--- src/rtl/pc_redirect_ctrl.sv ---
// Fetch-side PC generator with static not-taken prediction.
// EX-stage redirects reload the PC and flush IF/ID and ID/EX.
// A misaligned redirect target parks the block in HALT until reset.
// Saturating counters record resolved control-flow ops and taken redirects.
module pc_redirect_ctrl #(
    parameter logic [31:0] RESET_PC = 32'h0000_0000,
    parameter int unsigned CNT_W    = 16
) (
    input  logic             i_clk,
    input  logic             i_reset,
    input  logic             i_stall,
    input  logic             i_redirect,
    input  logic             i_ctrl,
    input  logic [31:0]      i_target,
    output logic [31:0]      o_pc,
    output logic [31:0]      o_pc_four,
    output logic             o_fetch_valid,
    output logic             o_flush_ifid,
    output logic             o_flush_idex,
    output logic             o_misalign,
    output logic [CNT_W-1:0] o_ctrl_cnt,
    output logic [CNT_W-1:0] o_redir_cnt
);

    localparam logic [0:0]       ST_RUN  = 1'b0;
    localparam logic [0:0]       ST_HALT = 1'b1;
    localparam logic [31:0]      PC_STEP = 32'd4;
    localparam logic [CNT_W-1:0] CNT_MAX = {CNT_W{1'b1}};
    localparam logic [CNT_W-1:0] CNT_ONE = CNT_W'(1);

    logic [0:0]       state_q, state_d;
    logic [31:0]      pc_q, pc_d;
    logic [CNT_W-1:0] ctrl_cnt_q, ctrl_cnt_d;
    logic [CNT_W-1:0] redir_cnt_q, redir_cnt_d;
    logic             target_misaligned;

    assign target_misaligned = (i_target[1:0] != 2'b00);

    // State, PC and counter registers; reset discards any pending redirect.
    always_ff @(posedge i_clk) begin
        if (i_reset) begin
            state_q     <= ST_RUN;
            pc_q        <= RESET_PC;
            ctrl_cnt_q  <= '0;
            redir_cnt_q <= '0;
        end else begin
            state_q     <= state_d;
            pc_q        <= pc_d;
            ctrl_cnt_q  <= ctrl_cnt_d;
            redir_cnt_q <= redir_cnt_d;
        end
    end

    // Next-state, next-PC, counter update and flush/valid generation.
    always_comb begin
        state_d       = state_q;
        pc_d          = pc_q;
        ctrl_cnt_d    = ctrl_cnt_q;
        redir_cnt_d   = redir_cnt_q;
        o_fetch_valid = 1'b0;
        o_flush_ifid  = 1'b0;
        o_flush_idex  = 1'b0;

        case (state_q)
            ST_RUN: begin
                o_fetch_valid = 1'b1;
                o_flush_ifid  = i_redirect;
                o_flush_idex  = i_redirect;

                // Redirect beats a same-cycle stall: the EX op is older.
                if (i_redirect && target_misaligned) begin
                    state_d = ST_HALT;
                end else if (i_redirect) begin
                    pc_d = {i_target[31:2], 2'b00};
                end else if (!i_stall) begin
                    pc_d = pc_q + PC_STEP;
                end

                if (i_ctrl && (ctrl_cnt_q != CNT_MAX)) begin
                    ctrl_cnt_d = ctrl_cnt_q + CNT_ONE;
                end
                if (i_redirect && (redir_cnt_q != CNT_MAX)) begin
                    redir_cnt_d = redir_cnt_q + CNT_ONE;
                end
            end
            ST_HALT: begin
                // Keep younger instructions from retiring while parked.
                o_flush_ifid = 1'b1;
                o_flush_idex = 1'b1;
            end
        endcase

        if (i_reset) begin
            o_fetch_valid = 1'b0;
            o_flush_ifid  = 1'b0;
            o_flush_idex  = 1'b0;
        end
    end

    assign o_pc        = pc_q;
    assign o_pc_four   = pc_q + PC_STEP;
    assign o_misalign  = (state_q == ST_HALT);
    assign o_ctrl_cnt  = ctrl_cnt_q;
    assign o_redir_cnt = redir_cnt_q;

`ifndef SYNTHESIS
    // A redirect must always come from a branch or jump in EX.
    always @(posedge i_clk) begin
        if (!i_reset) begin
            assert (!(i_redirect && !i_ctrl))
                else $error("pc_redirect_ctrl: redirect without control-flow op");
        end
    end
`endif

endmodule

--- config.mk ---
export PLATFORM = asap7
export DESIGN_NAME = pc_redirect_ctrl
export DESIGN_NICKNAME = d
export VERILOG_FILES = /design/src/rtl/pc_redirect_ctrl.sv
export SDC_FILE = /design/constraint.sdc
export NUM_CORES = 1
export LEC_CHECK = 0
export BUFFER_PORTS_ARGS = -buffer_cell BUFx2_ASAP7_75t_R
export CORE_UTILIZATION = 50
export CORNER = WC
export CTS_CLUSTER_SIZE = 16
export DETAILED_ROUTE_END_ITERATION = 10
export PLACE_DENSITY = 0.82
export SKIP_CTS_REPAIR_TIMING = 1
export SLEW_MARGIN = 5
export SYNTH_ARGS = -nofsm -noshare
export SYNTH_HDL_FRONTEND = slang
export SYNTH_SLANG_ARGS = --single-unit
--- constraint.sdc ---
# times in ps, capacitances in fF
create_clock -name i_clk -period 1090 [get_ports i_clk]
set_clock_uncertainty 20 [all_clocks]
set_input_delay 327 -clock i_clk [delete_from_list [all_inputs] [get_ports i_clk]]
set_output_delay 327 -clock i_clk [all_outputs]
set_load 2 [all_outputs]
==> results.yml, run 1 <==
sta:
  grt_setup_unrepaired: "no"
  worst_pin_slew_ps: 190
  fmax_ghz: 1.03
  slew_headroom_pct: 40.7
  maxSlewViolCount: 0
  setup_violations: 0
  fin_crit_sh_pct: 89.0
  fin_setup_tns_ps: 0
  finalHoldViolCount: 0
  finalCriticalPeriod_ps: 970
power:
  leakagePower_uw: 0.957
  internal_power_uw: 90.8
  p_per_area_mw_per_mm2: 1800
  power_switching_uw: 34.9
  peakVddDrop_uv: 960
  combPwrFrac_pct: 20.2
  seqPwrFrac_pct: 46.9
  netSwitchingFraction_pct: 27.5
  clkPwrFrac_pct: 32.9
global_route:
  overflow: 0
  grt_pass1_wl_um: 2150
  grt_pass1_vias: 4660
  grt_usage_pct: 9.94
  grt_max_degree: 34
floorplan:
  die_area_um2: 166
  row_count: 40
  coreArea_um2: 117
  initial_utilization_pct: 50.7
  dieHeight_um: 12.9
  die_w_um: 12.9
  io_pins: 137
finish:
  nNetsFinal: 648
  areaGrowthSynthToFinish_pct: 18.4
  layout.filler_cells: 629
  fin_area_um2: 70.4
  diodes: 0
  drive_gt1_share_pct: 42.0
synth:
  netlist_area_um2: 59.4
  synth_warnings: 1
  synth_commonest_cells: "70 x INVx1, 63 x DFFHQNx1, 42 x BUFx2"
  ys.flop_type: "DFFHQNx1"
  synth.largest_area_cell: "DFFHQNx1"
  synth_cell_type_count: 35
  synth_top_area_share_pct: 30.9
  synthCells: 505
  synth.area.top_cells: "DFFHQNx1 31%, XNOR2x2 8.9%, AO21x1 6.0%"
  avgSynthCellArea_um2: 0.118
  synth_most_common_cell: "INVx1"
  synth-seq-area-share_pct: 30.9
  synth-seq-cells: 63
  async_reset_ff_share_pct: 0
critical_path:
  reg2reg_to: "o_pc[24]$_SDFFE_PP0P_"
  cpMaxStageDelayCell: "DFFHQNx1"
  worstSetupPathType: "reg2out"
  critPathMaxStageDelay_ps: 116
  cp.required_ps: 743
  crit_family: "simple AND/OR/NAND/NOR gates"
  rrSetupSlack_ps: 519
  cpMostUsedCell: "OR3x1"
  timing.rr.start: "o_pc[2]$_SDFFE_PP0P_"
  reg2regPathDepth: 6
  cp_max_fo: 8
  cp-start-kind: "register"
  end_kind: "output port"
  cp.arrival_ps: 623
  worstPathBufferInverterCount: 1
  path_cells: "OR5x1, OR3x1, OR3x1, OR3x1, NAND2x1, AND2x2, BUFx2"
placement:
  placed_cell_area_um2: 68.5
  dpl.hpwl_um: 1050
  routabilityCongestion: 0.553
  io_buffers: 132
hold_path:
  hold_path.class: "reg2reg"
  min-delay-start: "o_ctrl_cnt[15]$_SDFFE_PP0P_"
  hold-path-endpoint: "o_ctrl_cnt[15]$_SDFFE_PP0P_"
  holdPathStages: 1
drt:
  drt-total-wl_um: 1360
  vias_per_cell: 6.88
  firstDrtPassIters: 4
  antenna_left: 0
  wl_per_cell_um: 1.95
  dr_total_vias: 4787
  drc: 0
  drt-initial-drc-count: 108
clock_network:
  numCtsBuffers: 9
  cts_buffer_depth: 2
  cts_tree: "done"
  clockRootBuffer: "BUFx4"
  clk_latency_ps: 90
  cts-htree-levels: 3
  clock_sinks: 63
  clkTransAtPathRegs_ps: 32
job:
  cap_violations: 0
run_status:
  status: "complete, no violations"
==> per-layer routing <==
layer / track usage (%) / routed length, um
M7: 0 / 0
M6: 0 / 0
M5: 4.10 / 69
M4: 3.34 / 153
M3: 19.8 / 657
M2: 21.5 / 479
==> layout by cell type, fill, tap and decap left out, types with 2 or more instances in the layout <==
| master | Yosys | layout |
|---|---|---|
| TIELOx1 | 1 | 4 |
| INVx1 | 70 | 68 |
| OR4x1 | 15 | 15 |
| AO22x1 | 3 | 3 |
| AND2x2 | 33 | 33 |
| BUFx4f | 0 | 3 |
| OAI21x1 | 12 | 12 |
| BUFx2 | 42 | 137 |
| INVx2 | 0 | 2 |
| AND4x1 | 5 | 5 |
| OA21x2 | 12 | 12 |
| OR2x2 | 8 | 8 |
| NOR2x1 | 17 | 17 |
| NAND2x1 | 31 | 31 |
| AOI221x1 | 3 | 3 |
| OA211x2 | 10 | 10 |
| BUFx4 | 0 | 9 |
| OR3x1 | 35 | 35 |
| AND3x1 | 24 | 24 |
| XNOR2x2 | 33 | 33 |
| AO32x1 | 6 | 6 |
| AOI21x1 | 16 | 16 |
| OR4x2 | 4 | 4 |
| XNOR2x1 | 2 | 2 |
| AO21x1 | 41 | 41 |
| BUFx10 | 0 | 2 |
| AO221x1 | 2 | 2 |
| NOR3x1 | 3 | 3 |
| OR5x1 | 5 | 5 |
| DFFHQNx1 | 63 | 63 |
==> logic make-up (layout without fill, tap and decap cells) <==
kind of cell	count (synthesis)	in the layout	share of synthesized area, %
simple gates	183	183	28.7
other cells	1	4	0.0736
xor+xnor	36	36	9.76
flops	63	63	30.9
compound gates	108	108	19.8
buf+inv	114	222	10.7
==> how the worst max path moves through the flow <==
| stage | endpoint | cells past startpoint | from | slack, ps |
|---|---|---|---|---|
| finish | o_pc_four[28] | 7 | o_pc[2]$_SDFFE_PP0P_ | 120 |
| global placement | o_pc[15]$_SDFFE_PP0P_ | 8 | i_redirect | 231 |
| detailed placement | o_pc[17]$_SDFFE_PP0P_ | 8 | i_redirect | 215 |
| global route | o_pc_four[28] | 7 | o_pc[2]$_SDFFE_PP0P_ | 99 |
| CTS | o_pc_four[28] | 7 | o_pc[2]$_SDFFE_PP0P_ | 120 |
| floorplan | o_flush_ifid | 5 | i_redirect | 191 |
==> sequential cells by signal, summed over array words and instances, names as in the netlist <==
name         count
o_misalign       1
o_redir_cnt     16
o_pc            30
o_ctrl_cnt      16
==> power groups by stage <==
| stage | sequential [uW] | combinational [uW] | clock (uW) |
|---|---|---|---|
| after global routing | 59.6 | 26.7 | 43.9 |
| after global placement | 61.4 | 25.3 | 0 |
| after detailed placement | 61.4 | 25.6 | 0 |
| final | 59.4 | 25.5 | 41.7 |
| after floorplan | 60.9 | 19.2 | 0 |
| after CTS | 59.4 | 25.6 | 42.2 |
==> area by class of cell <==
type	instances	area, um^2	area share [%]
multi-input cells	327	34.7	49.3
flip-flops and latches	63	18.4	26.1
well taps	80	2.33	3.32
repair buffers	136	9.91	14.1
tie cells	4	0.175	0.249
clock buffers	15	1.75	2.49
clock inverters	1	0.0729	0.104
inverters	70	3.09	4.39
==> per-stage QoR <==
stage | setup WS (ps) | total power [uW] | utilization (%) | hold slack, ps | instances
floorplan | 191 | 80.0 | - | 65.0 | 508
global placement | 231 | 86.7 | 58.5 | 70.5 | 680
detailed placement | 215 | 87.0 | 58.5 | 71.1 | 680
CTS | 120 | 127 | 60.0 | 71.8 | 696
global route | 99.4 | 130 | 60.0 | 75.0 | 696
finish | 120 | 127 | 60.0 | 72.4 | 696
Power figures use the tool's default switching activity.
==> run 2, diff against run 1 <==
--- a/config.mk
+++ b/config.mk
@@ -11,6 +11,7 @@
 export CTS_CLUSTER_SIZE = 16
 export DETAILED_ROUTE_END_ITERATION = 10
 export PLACE_DENSITY = 0.82
+export RECOVER_POWER = 25
 export SKIP_CTS_REPAIR_TIMING = 1
 export SLEW_MARGIN = 5
 export SYNTH_ARGS = -nofsm -noshare
==> results.yml, run 2 (synthesized netlist as in run 1, its figures left out) <==
floorplan:
  initial_utilization_pct: 50.7
  coreArea_um2: 117
  dieHeight_um: 12.9
  io_pins: 137
  row_count: 40
  die_area_um2: 166
  die_w_um: 12.9
sta:
  worst_pin_slew_ps: 190
  finalHoldViolCount: 0
  fin_crit_sh_pct: 89.1
  finalCriticalPeriod_ps: 971
  fin_setup_tns_ps: 0
  fmax_ghz: 1.03
  maxSlewViolCount: 0
  grt_setup_unrepaired: "no"
  slew_headroom_pct: 40.7
  setup_violations: 0
critical_path:
  reg2regPathDepth: 6
  cp.required_ps: 743
  cp.arrival_ps: 624
  worstPathBufferInverterCount: 1
  cpMaxStageDelayCell: "DFFHQNx1"
  critPathMaxStageDelay_ps: 117
  reg2reg_to: "o_pc[24]$_SDFFE_PP0P_"
  cp-start-kind: "register"
  worstSetupPathType: "reg2out"
  cp_max_fo: 8
  timing.rr.start: "o_pc[2]$_SDFFE_PP0P_"
  rrSetupSlack_ps: 517
  cpMostUsedCell: "OR3x1"
  crit_family: "simple AND/OR/NAND/NOR gates"
  path_cells: "OR5x1, OR3x1, OR3x1, OR3x1, NAND2x1, AND2x2, BUFx2"
  end_kind: "output port"
finish:
  layout.filler_cells: 629
  drive_gt1_share_pct: 41.6
  postLayoutCoreUtil_pct: 60.0
  nNetsFinal: 648
  final_common_cell: "BUFx2"
  areaGrowthSynthToFinish_pct: 18.3
  mostFrequentLayoutCells: "137 x BUFx2, 69 x INVx1, 63 x DFFHQNx1, 41 x AO21x1, 35 x OR3x1"
  finalNonFillerCells: 696
  fin_area_um2: 70.3
  largest_reg_flops: 30
  diodes: 0
drt:
  drt-total-wl_um: 1360
  drc: 0
  vias_per_cell: 6.89
  routed-wl-m3_um: 663
  firstDrtPassIters: 4
  routed.top_layer: "M5"
  wl_per_cell_um: 1.96
  dr_total_vias: 4793
  wl_m2_um: 481
  antenna_left: 0
  drt-initial-drc-count: 130
  wl_m4_um: 153
power:
  p_per_area_mw_per_mm2: 1800
  finalPower_uw: 127
  peakVddDrop_uv: 961
  leakagePower_uw: 0.956
hold_path:
  min-delay-start: "o_ctrl_cnt[15]$_SDFFE_PP0P_"
  hold-path-endpoint: "o_ctrl_cnt[15]$_SDFFE_PP0P_"
  hold_path.class: "reg2reg"
  holdPathStages: 1
placement:
  io_buffers: 132
  placed_cell_area_um2: 68.5
  routabilityCongestion: 0.553
  numPlacedInstances: 680
  dpl.hpwl_um: 1050
run_status:
  status: "complete, no violations"
clock_network:
  cts_tree: "done"
  clockRootBuffer: "BUFx4"
  clkTransAtPathRegs_ps: 32
  numCtsBuffers: 9
  cts-htree-levels: 3
  clk_latency_ps: 91
  cts_buffer_depth: 2
  clock_sinks: 63
global_route:
  grt_pass1_vias: 4660
  overflow: 0
  grt_usage_pct: 9.94
  grt_max_degree: 34
  grt_pass1_wl_um: 2150
job:
  cap_violations: 0
==> run 2: final cells by class <==
cell class              instances  area [um^2]  area share [%]
multi-input cells             327         34.6            49.2
inverters                      70         3.08            4.37
repair buffers                136         9.91            14.1
tie cells                       4        0.175           0.249
clock buffers                  15         1.75            2.49
well taps                      80         2.33            3.32
clock inverters                 1       0.0729           0.104
flip-flops and latches         63         18.4            26.1
==> run 2: layer usage <==
layer	global-route usage [%]	up-vias
M1	-	1880
M2	21.5	2487
M3	19.8	337
M4	3.34	89
M5	4.10	0
M6	0	0
M7	0	-
==> run 2: power by group <==
part           switching (uW)  internal (uW)  total [uW]
combinational            13.0           11.8        25.6
clock                    19.3           22.4        41.8
sequential               2.73           56.5        59.4
total                    35.0           90.8         127
==> run 2: worst max path at each step <==
stage | startpoint | endpoint | cells past startpoint
final | o_pc[2]$_SDFFE_PP0P_ | o_pc_four[28] | 7
after global routing | o_pc[2]$_SDFFE_PP0P_ | o_pc_four[28] | 7
after CTS | o_pc[2]$_SDFFE_PP0P_ | o_pc_four[28] | 7
after detailed placement | i_redirect | o_pc[17]$_SDFFE_PP0P_ | 8
after global placement | i_redirect | o_pc[15]$_SDFFE_PP0P_ | 8
after floorplan | i_redirect | o_flush_ifid | 5
==> run 2: through the flow <==
step           hold WS, ps  setup slack (ps)
6_report              71.2               119
3_5_place_dp          71.1               215
3_3_place_gp          70.5               231
4_1_cts               71.8               120
5_1_grt               75.2              99.4
2_1_floorplan         65.0               191
==> run 2: worst reg2reg max path: cells and delay by family (launching register included) <==
kind | cells | stage delay (ps)
AND/OR/NAND/NOR | 4 | 318
flip-flops | 1 | 117
AO/OA/AOI/OAI | 2 | 91
==> run 3, diff against run 2 <==
==> constraint.sdc (replaced) <==
# times in ps, capacitances in fF
create_clock -name i_clk -period 1120 [get_ports i_clk]
set_clock_uncertainty 20 [all_clocks]
set_input_delay 336 -clock i_clk [delete_from_list [all_inputs] [get_ports i_clk]]
set_output_delay 336 -clock i_clk [all_outputs]
set_load 2 [all_outputs]
==> results.yml, run 3 (synthesized netlist as in run 1, its figures left out) <==
run_status:
  status: "complete, no violations"
clock_network:
  cts_buffer_depth: 2
  clock_sinks: 63
  numCtsBuffers: 9
  clockRootBuffer: "BUFx4"
  clk_latency_ps: 90
  clkTransAtPathRegs_ps: 33
  cts-htree-levels: 3
  cts_tree: "done"
finish:
  layout.filler_cells: 623
  largest_reg_flops: 30
  finalNonFillerCells: 696
  diodes: 0
  drive_gt1_share_pct: 41.7
  nNetsFinal: 648
  mostFrequentLayoutCells: "135 x BUFx2, 69 x INVx1, 63 x DFFHQNx1, 41 x AO21x1, 35 x OR3x1"
  final_common_cell: "BUFx2"
  postLayoutCoreUtil_pct: 60.2
  areaGrowthSynthToFinish_pct: 18.7
sta:
  finalHoldViolCount: 0
  finalCriticalPeriod_ps: 980
  fmax_ghz: 1.02
  worst_pin_slew_ps: 245
  slew_headroom_pct: 23.5
  grt_setup_unrepaired: "no"
  maxSlewViolCount: 0
  fin_crit_sh_pct: 87.5
  hold_slack_ps: 71.4
  fin_setup_tns_ps: 0
  setup_violations: 0
floorplan:
  dieHeight_um: 12.9
  die_area_um2: 166
  die_w_um: 12.9
  coreArea_um2: 117
  initial_utilization_pct: 50.7
  io_pins: 137
  row_count: 40
critical_path:
  cp_max_fo: 8
  cpMostUsedCell: "OR3x1"
  cp-start-kind: "register"
  cp.arrival_ps: 624
  reg2regPathDepth: 6
  cp.required_ps: 764
  setup.worst_path.end: "o_pc_four[28]"
  reg2reg_to: "o_pc[24]$_SDFFE_PP0P_"
  path_cells: "OR5x1, OR3x1, OR3x1, OR3x1, NAND2x1, AND2x2, BUFx2"
  cpMaxStageDelayCell: "DFFHQNx1"
  timing.rr.start: "o_pc[2]$_SDFFE_PP0P_"
  crit_start: "o_pc[2]$_SDFFE_PP0P_"
  rrSetupSlack_ps: 549
  end_kind: "output port"
  critPathMaxStageDelay_ps: 115
  worstSetupPathType: "reg2out"
drt:
  firstDrtPassIters: 4
  dr_total_vias: 4764
  drc: 0
  antenna_left: 0
  vias_per_cell: 6.84
  drt-initial-drc-count: 113
  drt-total-wl_um: 1360
  wl_per_cell_um: 1.95
power:
  clkPwrFrac_pct: 34.8
  netSwitchingFraction_pct: 27.0
  peakVddDrop_uv: 1710
  internal_power_uw: 91.6
  combPwrFrac_pct: 19.6
  power_switching_uw: 34.2
  seqPwrFrac_pct: 45.6
  p_per_area_mw_per_mm2: 1800
  leakagePower_uw: 0.961
job:
  cap_violations: 0
placement:
  dpl.hpwl_um: 1030
  numPlacedInstances: 680
  routabilityCongestion: 0.562
  io_buffers: 132
global_route:
  grt_max_degree: 35
  overflow: 0
  grt_pass1_wl_um: 2120
  grt_usage_pct: 9.77
  grt_pass1_vias: 4605
hold_path:
  hold_path.class: "reg2reg"
==> run 3: changes by cell type in the layout (fill, tap and decap cells not counted), sizes merged <==
| cell | before | now |
|---|---|---|
| BUF | 151 | 152 |
| INV | 71 | 70 |
==> run 3: per-stage QoR <==
step	setup slack, ps	area [um^2]	total power, uW
floorplan	203	59.6	77.9
finish	140	70.5	127
detailed placement	244	68.6	84.7
CTS	142	70.6	127
global route	121	70.5	130
global placement	252	68.6	84.5
==> run 3: area by class of cell <==
class	count	area, um^2	share of cell area (%)
clock buffers	16	2.00	2.83
well taps	80	2.33	3.31
repair buffers	136	9.93	14.1
flip-flops and latches	63	18.4	26.0
inverters	70	3.08	4.36
multi-input cells	327	34.6	49.1
tie cells	4	0.175	0.248
==> run 3: power groups by stage <==
stage                     combinational [uW]  clock [uW]  sequential, uW
after floorplan                         18.7           0            59.2
after global placement                  24.8           0            59.7
after detailed placement                24.9           0            59.8
after CTS                               25.0        44.4            57.7
after global routing                    26.1        46.1            57.9
final                                   24.9        44.1            57.8
==> run 3: per-layer routing <==
layer | wire length [um] | part of all wire [%] | global-route usage [%] | up-vias
M4 | 154 | 11 | 3.87 | 84
M5 | 68 | 5.0 | 3.53 | 0
M6 | 0 | 0 | 0 | 0
M1 | - | - | - | 1878
M3 | 653 | 48 | 19.5 | 331
M7 | 0 | 0 | 0 | -
M2 | 482 | 36 | 21.0 | 2471
==> run 3: worst max-delay path, delay by kind of cell (launching register included) <==
kind          cells  cell delay [ps]
flops             1              115
buf+inv           1               31
simple gates      6              386
==> run 3: how the worst min path moves through the flow <==
stage,start,end,slack (ps),cells past startpoint
after floorplan,o_ctrl_cnt[15]$_SDFFE_PP0P_,o_ctrl_cnt[15]$_SDFFE_PP0P_,65,1
after global placement,o_ctrl_cnt[15]$_SDFFE_PP0P_,o_ctrl_cnt[15]$_SDFFE_PP0P_,70,1
after detailed placement,o_ctrl_cnt[15]$_SDFFE_PP0P_,o_ctrl_cnt[15]$_SDFFE_PP0P_,71,1
after CTS,o_ctrl_cnt[15]$_SDFFE_PP0P_,o_ctrl_cnt[15]$_SDFFE_PP0P_,71,1
after global routing,o_ctrl_cnt[15]$_SDFFE_PP0P_,o_ctrl_cnt[15]$_SDFFE_PP0P_,75,1
final,o_ctrl_cnt[15]$_SDFFE_PP0P_,o_ctrl_cnt[15]$_SDFFE_PP0P_,71,1
